## config.mk

```make
export PLATFORM = asap7
export DESIGN_NAME = control_unit
export DESIGN_NICKNAME = d
export VERILOG_FILES = /design/src/rtl/cu_pkg.sv /design/src/rtl/control_unit.sv
export SDC_FILE = /design/constraint.sdc
export NUM_CORES = 1
export LEC_CHECK = 0
export ABC_AREA = 1
export CAP_MARGIN = 20
export CORE_MARGIN = 1
export CORE_UTILIZATION = 40
export CORNER = BC
export DETAILED_ROUTE_END_ITERATION = 12
export DONT_BUFFER_PORTS = 1
export PLACE_DENSITY = 0.64
export SETUP_SLACK_MARGIN = 15.0
export SYNTH_ARGS = -nofsm -noshare
export SYNTH_HDL_FRONTEND = slang
export SYNTH_SLANG_ARGS = --single-unit
```

## constraint.sdc

```tcl
# times in ps, capacitances in fF
create_clock -name i_clock -period 140 [get_ports i_clock]
set_input_delay 35 -clock i_clock [delete_from_list [all_inputs] [get_ports i_clock]]
set_output_delay 35 -clock i_clock [all_outputs]
set_load 1 [all_outputs]
```

## src/rtl/cu_pkg.sv

```systemverilog
// Shared encodings for the accumulator-machine controller and its datapath:
// FSM state codes, IR[7:5] opcodes and accumulator-source select codes.
package cu_pkg;

    typedef enum logic [3:0] {
        S_FETCH   = 4'd0,
        S_DECODE  = 4'd1,
        S_LOAD    = 4'd2,
        S_STORE   = 4'd3,
        S_ADD     = 4'd4,
        S_SUB     = 4'd5,
        S_IN_WAIT = 4'd6,
        S_IN_LOAD = 4'd7,
        S_IN_REL  = 4'd8,
        S_JZ      = 4'd9,
        S_JPOS    = 4'd10,
        S_HALT    = 4'd11
    } state_t;

    localparam logic [2:0] OP_LOAD  = 3'b000;
    localparam logic [2:0] OP_STORE = 3'b001;
    localparam logic [2:0] OP_ADD   = 3'b010;
    localparam logic [2:0] OP_SUB   = 3'b011;
    localparam logic [2:0] OP_IN    = 3'b100;
    localparam logic [2:0] OP_JZ    = 3'b101;
    localparam logic [2:0] OP_JPOS  = 3'b110;
    localparam logic [2:0] OP_HALT  = 3'b111;

    localparam logic [1:0] ASEL_ALU = 2'b00;
    localparam logic [1:0] ASEL_MEM = 2'b01;
    localparam logic [1:0] ASEL_IN  = 2'b10;

    function automatic state_t op_to_state(input logic [2:0] op);
        case (op)
            OP_LOAD:  return S_LOAD;
            OP_STORE: return S_STORE;
            OP_ADD:   return S_ADD;
            OP_SUB:   return S_SUB;
            OP_IN:    return S_IN_WAIT;
            OP_JZ:    return S_JZ;
            OP_JPOS:  return S_JPOS;
            default:  return S_HALT;
        endcase
    endfunction

endpackage

```

## src/rtl/control_unit.sv

```systemverilog
// Accumulator-machine controller: FETCH, DECODE, execute (3 cycles per instruction;
// IN adds an operator handshake). Outputs are Moore except PCload in JZ/JPOS.
module control_unit
    import cu_pkg::*;
(
    input  logic       i_clock,
    input  logic       i_reset_n,
    input  logic [2:0] i_ir,
    input  logic       i_aeq0,
    input  logic       i_apos,
    input  logic       i_enter,
    output logic       o_irload,
    output logic       o_jmpmux,
    output logic       o_pcload,
    output logic       o_meminst,
    output logic       o_memwr,
    output logic       o_aload,
    output logic       o_sub,
    output logic [1:0] o_asel,
    output logic       o_halt,
    output logic [3:0] o_state
);

    state_t r_state;
    state_t w_next;

    always_ff @(posedge i_clock or negedge i_reset_n) begin
        if (!i_reset_n) begin
            r_state <= S_FETCH;
        end else begin
            r_state <= w_next;
        end
    end

    always_comb begin
        w_next = S_FETCH;
        case (r_state)
            S_FETCH:   w_next = S_DECODE;
            S_DECODE:  w_next = op_to_state(i_ir);
            S_IN_WAIT: w_next = i_enter ? S_IN_LOAD : S_IN_WAIT;
            S_IN_LOAD: w_next = S_IN_REL;
            // Hold here until the key is released so one press loads A once.
            S_IN_REL:  w_next = i_enter ? S_IN_REL : S_FETCH;
            S_HALT:    w_next = S_HALT;
            default:   w_next = S_FETCH;
        endcase
    end

    // Outputs are forced low while reset is held, independent of the clock.
    always_comb begin
        o_irload  = 1'b0;
        o_jmpmux  = 1'b0;
        o_pcload  = 1'b0;
        o_meminst = 1'b0;
        o_memwr   = 1'b0;
        o_aload   = 1'b0;
        o_sub     = 1'b0;
        o_asel    = ASEL_ALU;
        o_halt    = 1'b0;
        if (i_reset_n) begin
            case (r_state)
                S_FETCH: begin
                    o_irload = 1'b1;
                    o_pcload = 1'b1;
                end
                S_DECODE: o_meminst = 1'b1;
                S_LOAD: begin
                    o_meminst = 1'b1;
                    o_asel    = ASEL_MEM;
                    o_aload   = 1'b1;
                end
                S_STORE: begin
                    o_meminst = 1'b1;
                    o_memwr   = 1'b1;
                end
                S_ADD: begin
                    o_meminst = 1'b1;
                    o_aload   = 1'b1;
                end
                S_SUB: begin
                    o_meminst = 1'b1;
                    o_sub     = 1'b1;
                    o_aload   = 1'b1;
                end
                S_IN_WAIT: o_asel = ASEL_IN;
                S_IN_LOAD: begin
                    o_asel  = ASEL_IN;
                    o_aload = 1'b1;
                end
                S_JZ: begin
                    o_jmpmux = 1'b1;
                    o_pcload = i_aeq0;
                end
                S_JPOS: begin
                    o_jmpmux = 1'b1;
                    o_pcload = i_apos;
                end
                S_HALT:  o_halt = 1'b1;
                default: ;
            endcase
        end
    end

    assign o_state = r_state;

endmodule

```

# Word-level counts from Yosys, hierarchy flattened
# Cells that the tools add are included.
# word_totals
register_bits	4
inputBits	8
output_inout_bits	14
word_cells	46
# op_classes
n_eq_ne	17
n_mux	22
reduce_logical	6
# op_table
cell	count
$pmux 4 s7	1
$pmux 4 s6	1
$eq 4x3->1 const B	4
$eq 4x4->1 const B	4
$mux 1	16
$eq 3x3->1 const B	3
$eq 4x2->1 const B	2
$eq 3x2->1 const B	2
$reduce_or 5->1	1
$eq 4x1->1 const B	1
$logic_not 4->1	1
$mux 4	1
$pmux 2 s2	1
$reduce_or 2->1	2
$reduce_or 4->1	1
$eq 3x1->1 const B	1
$logic_not 3->1	1
$pmux 1 s3	1
$mux 2	1

# Logic depth before layout (Yosys ltp)
# Gate-level depths: netlist (run 1).
# depth
ltp_word	4
mapped_depth	6
ltp_nobuf	5

# Worst setup path after synthesis (run 1)
# Ideal clock, no wire load.
# synth_timing
path_type	register to output
startpoint	register r_state[2] (netlist: o_state[2])
endpoint	output o_pcload
arrival_ps	125.2
t_required_ps	105.0
slack_ps	-20.2
stages_incl_launch_ff	5
path_buffers	0
path_cell_list	DFFASRHQNx1 > NAND2x1 > NOR2x1 > AOI21x1 > AOI21x1
# synth_via
elab_chain_cells	3
word_cells_on_any_way	5
classes_between	2 x eq/ne; 2 x mux; 1 x reduce/logical
# synth_lines
item	line	source
from (decl)	control_unit.sv:24	state_t r_state;
from (signal assigned)	control_unit.sv:31	r_state <= w_next;
$eq 4x4->1 / $logic_not 4->1 (equally long branches)	control_unit.sv:61	case (r_state)
$pmux 1 s3 (*)	control_unit.sv:61	
$mux 1 (*)	control_unit.sv:60	if (i_reset_n) begin
to (decl)	control_unit.sv:14	output logic o_pcload,
# Mark *: on every way between the ends. The rest lies on a longest branch, timed or not.

# Worst setup path in the final report (run 1)
# layout_timing
startpoint	register r_state[1] (netlist: o_state[1])
endpoint	output o_pcload
# Same word-level chain as after synthesis.

==> impl_metrics.tcl, run 1 <==
set metrics [dict create \
    seq_area_um2 1.52 \
    outcome "finished, violations left" \
    clk_pin_slew_ps 7 \
    finalWorstSetupSlack_ps -33.6 \
    dp_cells 109 \
    insertion_delay_ps 25 \
    wirelength_um 141 \
    grt_pass1_wl_um 245 \
    syn_inst 59 \
    grt_remaining_overflow 0 \
    dp_hpwl_um 120 \
    cts_buffers 3 \
    synth_xor_area_frac 0.0224 \
    power_density_nw_per_um2 58100 \
    relSlewSlack 0.883 \
    seq_area_frac_synth 0.211 \
    grt_usage 0.0519 \
    coreArea_um2 16.8 \
    antenna_cells 0 \
    yosysUniqueCellTypes 23 \
    power.share.sequential 0.124 \
    port_buffers 0 \
    final_layout_size_suffix_gt1_frac 0.622 \
    die_w_um 6.23 \
    syn_to_final_growth_pct 60.2 \
    multiInputGateArea_um2 5.26 \
    final_area_um2 11.5 \
    antenna_left 0 \
    synthSimpleGateAreaFrac 0.482 \
    first_pass_iters 2 \
    dr_wl_m3_um 68 \
    synth-adder-area-share 0 \
    clkSinkCount 4 \
    final_cells 120 \
    initial_core_util 0.426 \
    wl_m4_um 22 \
    p_int_uw 369 \
    swShare 0.446 \
    largest_register_ffs 4 \
    fmax_mhz 5760 \
    crit_type "register to output pin" \
    p_leak_nw 8.26 \
    cts_root_buf "BUFx2" \
    maxSlewViolCount 0 \
    final_core_util 0.682 \
    hold_viol 0 \
    worstSetupStartpointType "register" \
    fin_crit_sh 1.24 \
    vdd_ir_drop_max_mv 14.3 \
    cp-end-kind "output pin" \
    cts_max_level 1 \
    synth_compound_area_frac 0.181 \
    comb_power_share 0.810 \
    cts_tree "built" \
    hold_slack_ps 5.35 \
    fin_total_pwr_uw 667 \
    cp.required_ps 105 \
    ys_seq_elements 4 \
    synth_comb_area_leader "simple AND/OR/NAND/NOR gates" \
    setup_violations 17 \
    vias_per_cell 4.92 \
    grt_pass1_vias 612 \
    crit_start "o_state[1]" \
    fin_skew_ps 0.767 \
    layout_min_cycle_time_ps 174 \
    hp-class "primary input to asynchronous set/reset pin" \
    worst_slew_pin_slew_ps 37.5 \
    preCtsSetupSlack_ps -12.4 \
    syn_area_per_cell_um2 0.122 \
    fp.dieH_um 6.23 \
    p_sw_uw 298 \
    synth_warnings 1 \
    drcViolationCount 0 \
    p_clk_frac 0.066 \
    cp.arrival_ps 139 \
    synth_area_um2 7.17 \
    rsz0062_at_grt "yes" \
    violations "setup timing" \
    r2r-start "o_state[1]" \
    drt-m2-wl_um 42 \
    nets 100 \
    ios 22 \
    clockBufferDepth 2 \
    cp_max_fo 5 \
    drv_cap 0 \
    wl_per_cell_um 1.18 \
    dr_total_vias 590 \
    nFillCells 99 \
    finalSetupTns_ps -359 \
    dpl_cell_area_um2 10.1 \
    grt_max_degree 6 \
    gp_congestion 0.486 \
    num_rows 15 \
    drtIter0Drc 5 \
    dieArea_um2 38.9 \
]
[cells in the final DEF, fill, tap and decap left out]
cell type	synthesis	layout
AND2x2	3	2
AND2x4	0	1
AND3x4	1	1
AND4x2	1	1
AOI211x1	1	1
AOI21x1	2	2
BUFx2	0	4
BUFx3	0	15
BUFx6f	1	10
DFFASRHQNx1	4	4
INVx1	4	3
INVx2	1	2
INVx6	2	3
NAND2x1	9	7
NAND2x2	4	6
NAND3x1	1	1
NOR2x1	10	7
NOR2x2	2	5
OA211x2	1	1
OA21x2	3	3
OAI21x1	4	4
OR2x2	1	1
OR3x1	1	1
TIEHIx1	1	4
XNOR2x2	1	1
[synth_stat cells, drive strengths merged]
cell,instances,area share
NAND2,13,0.19
NOR2,12,0.16
INV,8,0.077
DFFASRHQN,4,0.21
OAI21,4,0.065
AND2,3,0.037
OA21,3,0.043
AOI21,2,0.033
AND3,1,0.028
AND4,1,0.016
AOI211,1,0.024
BUF,1,0.020
NAND3,1,0.022
OA211,1,0.016
OR2,1,0.012
OR3,1,0.012
TIEHI,1,0.0061
XNOR2,1,0.022
[final timing paths]
kind | end | cells past startpoint | slack, ps
setup / recovery | o_pcload | 6 | -34
hold / removal | o_state[3] | 1 | 5
setup reg to reg | o_state[0] | 9 | -21
hold reg to reg | o_state[3] | 4 | 77
max in group asynchronous | o_state[0] | 1 | 125
min in group i_clock | o_state[0] | 2 | 13
[final cells by class]
| cell class | count | share of cell area |
|---|---|---|
| Tap cell | 30 | 0.0761 |
| Timing Repair Buffer | 26 | 0.247 |
| Sequential cell | 4 | 0.132 |
| Multi-Input combinational cell | 45 | 0.458 |
| Clock buffer | 3 | 0.0190 |
| Tie cell | 4 | 0.0152 |
| Inverter | 8 | 0.0520 |
[critical path: stages, from the launching register on]
cell and delay (ps):
DFFASRHQNx1 46, BUFx6f 20, INVx6 8, NAND2x2 10, NOR2x1 9, AOI21x1 11
AOI21x1 9
[what timing repair did]
item | CTS | global route
pin swaps | 11 | 4
resized for setup | 11 | 1
setup buffers | 4 | 3
hold buffers | 1 | 0
setup endpoints to repair | 18 | 18
hold endpoints to repair | 4 | 0
[cells by family (layout without fill, tap and decap cells)]
family | after synthesis | in the layout
flip-flops | 4 | 4
AND/OR/NAND/NOR | 33 | 33
other | 1 | 4
AO/OA/AOI/OAI | 11 | 11
buffers and inverters | 9 | 37
XOR/XNOR | 1 | 1
[power groups by stage]
stage | sequential [mW] | combinational (mW) | clock [mW]
floorplan | 0.105 | 0.290 | 0
global placement | 0.0855 | 0.468 | 0
detailed placement | 0.0861 | 0.469 | 0
CTS | 0.0828 | 0.526 | 0.0448
global route | 0.0844 | 0.562 | 0.0466
finish | 0.0829 | 0.540 | 0.0441
[per-layer routing]
metal,GRT usage,vias to the layer above,part of all wire
M3,0.105,29,0.48
M5,0.0285,0,0.050
M1,-,243,-
M2,0.0912,305,0.30
M7,0,-,0
M6,0,0,0
M4,0.0301,13,0.16
Note: power is estimated with default switching activity, not from simulation.
==> run 2, diff against run 1 <==
- PLACE_DENSITY: 0.64 -> 0.62
- clock period: 140 -> 186 ps (I/O delays scaled with it)
==> impl_metrics.tcl, run 2 (synthesis results as in run 1) <==
set metrics [dict create \
    fin_crit_sh 1.00 \
    rsz0062_at_grt "yes" \
    grt_pass1_wl_um 212 \
    violations "setup timing" \
    cts_tree "built" \
    gp_congestion 0.459 \
    holdBufCountCts 0 \
    wl_per_cell_um 1.25 \
    relSlewSlack 0.916 \
    seq_area_um2 1.52 \
    hold_slack_ps 3.43 \
    nets 85 \
    antenna_left 0 \
    timing.rr.end "o_state[0]" \
    crit_start "o_state[1]" \
    insertion_delay_ps 25 \
    worstRegToRegCells 7 \
    grt_pass1_vias 533 \
    worstSetupStartpointType "register" \
    cp_max_fo 5 \
    cts_max_level 1 \
    max_stage_delay_ps 46 \
    power_density_nw_per_um2 42300 \
    cp.required_ps 140 \
    ios 22 \
    dp_cells 94 \
    initial_core_util 0.426 \
    final_cell_mix "9 x NOR2x1, 8 x NAND2x1, 8 x BUFx3" \
    nFillCells 101 \
    setup_violations 1 \
    syn_to_final_growth_pct 32.5 \
    worst_slew_pin_slew_ps 26.8 \
    first_pass_iters 1 \
    hold_viol 0 \
    cp-end-kind "output pin" \
    dieArea_um2 38.9 \
    final_layout_size_suffix_gt1_frac 0.493 \
    hp-class "primary input to asynchronous set/reset pin" \
    drtIter0Drc 0 \
    grt_max_degree 9 \
    antenna_cells 0 \
    dp_hpwl_um 110 \
    clk_pin_slew_ps 7 \
    crit_top_cell "AOI21x1" \
    fp.dieH_um 6.23 \
    fin_total_pwr_uw 402 \
    dr_total_vias 536 \
    grt_remaining_overflow 0 \
    grt_usage 0.0459 \
    drcViolationCount 0 \
    finalWorstSetupSlack_ps -0.158 \
    clockBufferDepth 2 \
    crit_chain "BUFx6f -> INVx6 -> NAND2x2 -> NOR2x1 -> AOI21x1 -> AOI21x1" \
    cts_buffers 3 \
    num_rows 15 \
    layout_commonest_cell "NOR2x1" \
    fmax_mhz 5370 \
    cp.arrival_ps 140 \
    wirelength_um 131 \
    die_w_um 6.23 \
    cts_root_buf "BUFx2" \
    outcome "finished, violations left" \
    clkSinkCount 4 \
    port_buffers 0 \
    fin_skew_ps 0.726 \
    layout_min_cycle_time_ps 186 \
    setup.worst_path.end "o_pcload" \
    p_leak_nw 5.84 \
    coreArea_um2 16.8 \
    finalSetupTns_ps -0.158 \
    multiInputGateArea_um2 5.03 \
    r2r-start "o_state[1]" \
    rrSetupSlack_ps 41 \
    vias_per_cell 5.10 \
    crit_type "register to output pin" \
    vdd_ir_drop_max_mv 8.29 \
    final_cells 105 \
    largest_register_ffs 4 \
    drv_cap 0 \
    crit_slowest_cell "DFFASRHQNx1" \
    maxSlewViolCount 0 \
]
-- run 2: worst min-delay path by stage --
| stage | startpoint | to | slack (ps) | depth (start not counted) |
|---|---|---|---|---|
| finish | i_reset_n | o_state[2] | 3 | 0 |
| global route | i_reset_n | o_state[0] | 2 | 0 |
| CTS | i_reset_n | o_state[2] | 3 | 0 |
| detailed placement | i_reset_n | o_state[2] | 30 | 0 |
| global placement | i_reset_n | o_state[3] | 30 | 0 |
| floorplan | i_reset_n | o_state[0] | 30 | 0 |
-- run 2: metal layers --
layer,routed length (µm),vias up,GRT usage
M5,12,0,0.0380
M3,61,27,0.0912
M2,40,283,0.0776
M6,0,0,0
M7,0,-,0
M4,17,13,0.0197
M1,-,213,-
-- run 2: where the power goes --
part / switching [mW] / internal [mW]
sequential: 0.00821 / 0.0498
combinational: 0.179 / 0.131
clock: 0.0119 / 0.0212
-- run 2: worst max-delay path: cells and delay by family, from the launching register on --
| kind | cells | cell delay (ps) |
|---|---|---|
| buffers and inverters | 2 | 27 |
| and+or+nand+nor | 2 | 19 |
| AOI/OAI and AO/OA | 2 | 20 |
| DFF | 1 | 46 |
-- run 2: stage by stage --
step | setup slack [ps] | area [µm²] | utilization
4_1_cts | -0.0500 | 9.36 | 0.556
3_5_place_dp | 13.3 | 8.30 | 0.493
5_1_grt | -5.14 | 9.51 | 0.565
3_3_place_gp | 14.6 | 8.30 | 0.493
6_report | -0.158 | 9.51 | 0.565
2_1_floorplan | 14.3 | 7.30 | -
-- run 2: area by class of cell --
class,instances,area share
Tap cell,30,0.0920
Tie cell,4,0.0184
Sequential cell,4,0.160
Multi-Input combinational cell,45,0.529
Timing Repair Buffer,11,0.120
Clock buffer,3,0.0230
Inverter,8,0.0583
-- run 2: repair_timing --
action / CTS / global route
resized for setup: 2 / 1
endpoints found under the setup margin: 10 / 9
pin swaps: 4 / 4
setup buffers: 7 / 1
==> run 3, diff against run 2 <==
- PLACE_DENSITY: 0.62 -> 0.64
- SLEW_MARGIN: default -> 20
- clock period: 186 -> 160 ps (I/O delays scaled with it)
==> impl_metrics.tcl, run 3 (synthesis results as in run 1) <==
set metrics [dict create \
    outcome "finished, violations left" \
    violations "setup timing" \
    finalSetupTns_ps -189 \
    grt_max_degree 6 \
    coreArea_um2 16.8 \
    cts_max_level 1 \
    cts_root_buf "BUFx2" \
    antenna_left 0 \
    wl_per_cell_um 1.17 \
    fin_crit_sh 1.13 \
    cp-end-kind "output pin" \
    maxSlewViolCount 0 \
    cp.arrival_ps 140 \
    power_density_nw_per_um2 50000 \
    cts_buffers 3 \
    num_rows 15 \
    antenna_cells 0 \
    die_w_um 6.23 \
    clockBufferDepth 2 \
    wirelength_um 137 \
    clkSinkCount 4 \
    relSlewSlack 0.891 \
    final_core_util 0.647 \
    hold_slack_ps 9.66 \
    dpl_cell_area_um2 9.17 \
    final_layout_size_suffix_gt1_frac 0.563 \
    first_pass_iters 2 \
    cp.required_ps 120 \
    hold_viol 0 \
    cp_max_fo 5 \
    grtUsagem4 0.0243 \
    drtIter0Drc 9 \
    ios 22 \
    vias_per_cell 4.84 \
    dieArea_um2 38.9 \
    setup_violations 11 \
    worstSetupStartpointType "register" \
    largest_register_ffs 4 \
    p_leak_nw 7.42 \
    clk_pin_slew_ps 7 \
    drcViolationCount 0 \
    drv_cap 0 \
    globalRoutem2Util 0.0889 \
    nFillCells 115 \
    grt_usage 0.0493 \
    crit_type "register to output pin" \
    syn_to_final_growth_pct 51.8 \
    grt_pass1_vias 580 \
    rsz0062_at_grt "yes" \
    insertion_delay_ps 25 \
    vdd_ir_drop_max_mv 11.1 \
    fp.dieH_um 6.23 \
    fin_skew_ps 0.754 \
    fmax_mhz 5550 \
    dr_total_vias 566 \
    gp_congestion 0.458 \
    cts_tree "built" \
    finalWorstSetupSlack_ps -20.2 \
    final_area_um2 10.9 \
    hp-class "primary input to asynchronous set/reset pin" \
    nets 97 \
    grt_util_m3 0.0991 \
    dp_hpwl_um 110 \
    initial_core_util 0.426 \
    worst_slew_pin_slew_ps 35.0 \
    grt_remaining_overflow 0 \
    grt-busiest-layer "M3" \
    port_buffers 0 \
    grt_pass1_wl_um 231 \
    layout_min_cycle_time_ps 180 \
    final_cell_mix "13 x BUFx3, 9 x NAND2x1, 9 x BUFx6f" \
    layout_commonest_cell "BUFx3" \
]
-- run 3: cell count changes in the layout (fill, tap and decap cells not counted), sizes merged --
cell  change
BUF      +12
-- run 3: metrics by stage --
step | total power [mW] | setup WS [ps] | cells
floorplan | 0.335 | -5.17 | 62
finish | 0.544 | -20.2 | 117
global placement | 0.409 | 2.65 | 102
global route | 0.566 | -25.4 | 117
CTS | 0.530 | -20.9 | 115
detailed placement | 0.409 | 1.84 | 102
-- run 3: layout make-up --
cell class              instances  area, µm²  area share
multi-input cells              45       5.03       0.462
repair buffers                 23       2.52       0.232
flip-flops and latches          4       1.52       0.139
well taps                      30      0.875      0.0803
inverters                       8      0.554      0.0509
clock buffers                   3      0.219      0.0201
tie cells                       4      0.175      0.0161
-- run 3: power by group --
group	switching, mW	leakage, nW	internal (mW)
clock	0.0137	0.130	0.0246
combinational	0.218	6.86	0.215
sequential	0.0140	0.436	0.0579
-- run 3: path summary, 6_finish.rpt --
check                           cells after the start  slack, ps         end        from
worst min-delay path                                1         10  o_state[3]   i_reset_n
worst max register to register                      8          5  o_state[0]  o_state[1]
worst max-delay path                                5        -20      o_halt  o_state[1]
max in group asynchronous                           1        140  o_state[1]   i_reset_n
worst min register to register                      3         74  o_state[3]  o_state[1]
min in group i_clock                                2         15  o_state[0]     i_enter
-- run 3: timing repair --
action / CTS / global route
hold buffers: 1 / 0
resized for setup: 6 / 3
endpoints found under the setup margin: 14 / 16
hold endpoints to repair: 4 / 0
setup buffers: 9 / 2
pin swaps: 11 / 5
-- run 3: critical path: stages (launching register included) --
cell and delay (ps):
DFFASRHQNx1 49, BUFx6f 19, INVx6 7, NAND2x2 11, NOR2x1 10, AND2x2 17
-- run 3: layer usage --
metal / share of wire / wire [µm]
M7: 0 / 0
M6: 0 / 0
M5: 0.073 / 10
M3: 0.50 / 68
M2: 0.30 / 41
M4: 0.13 / 18
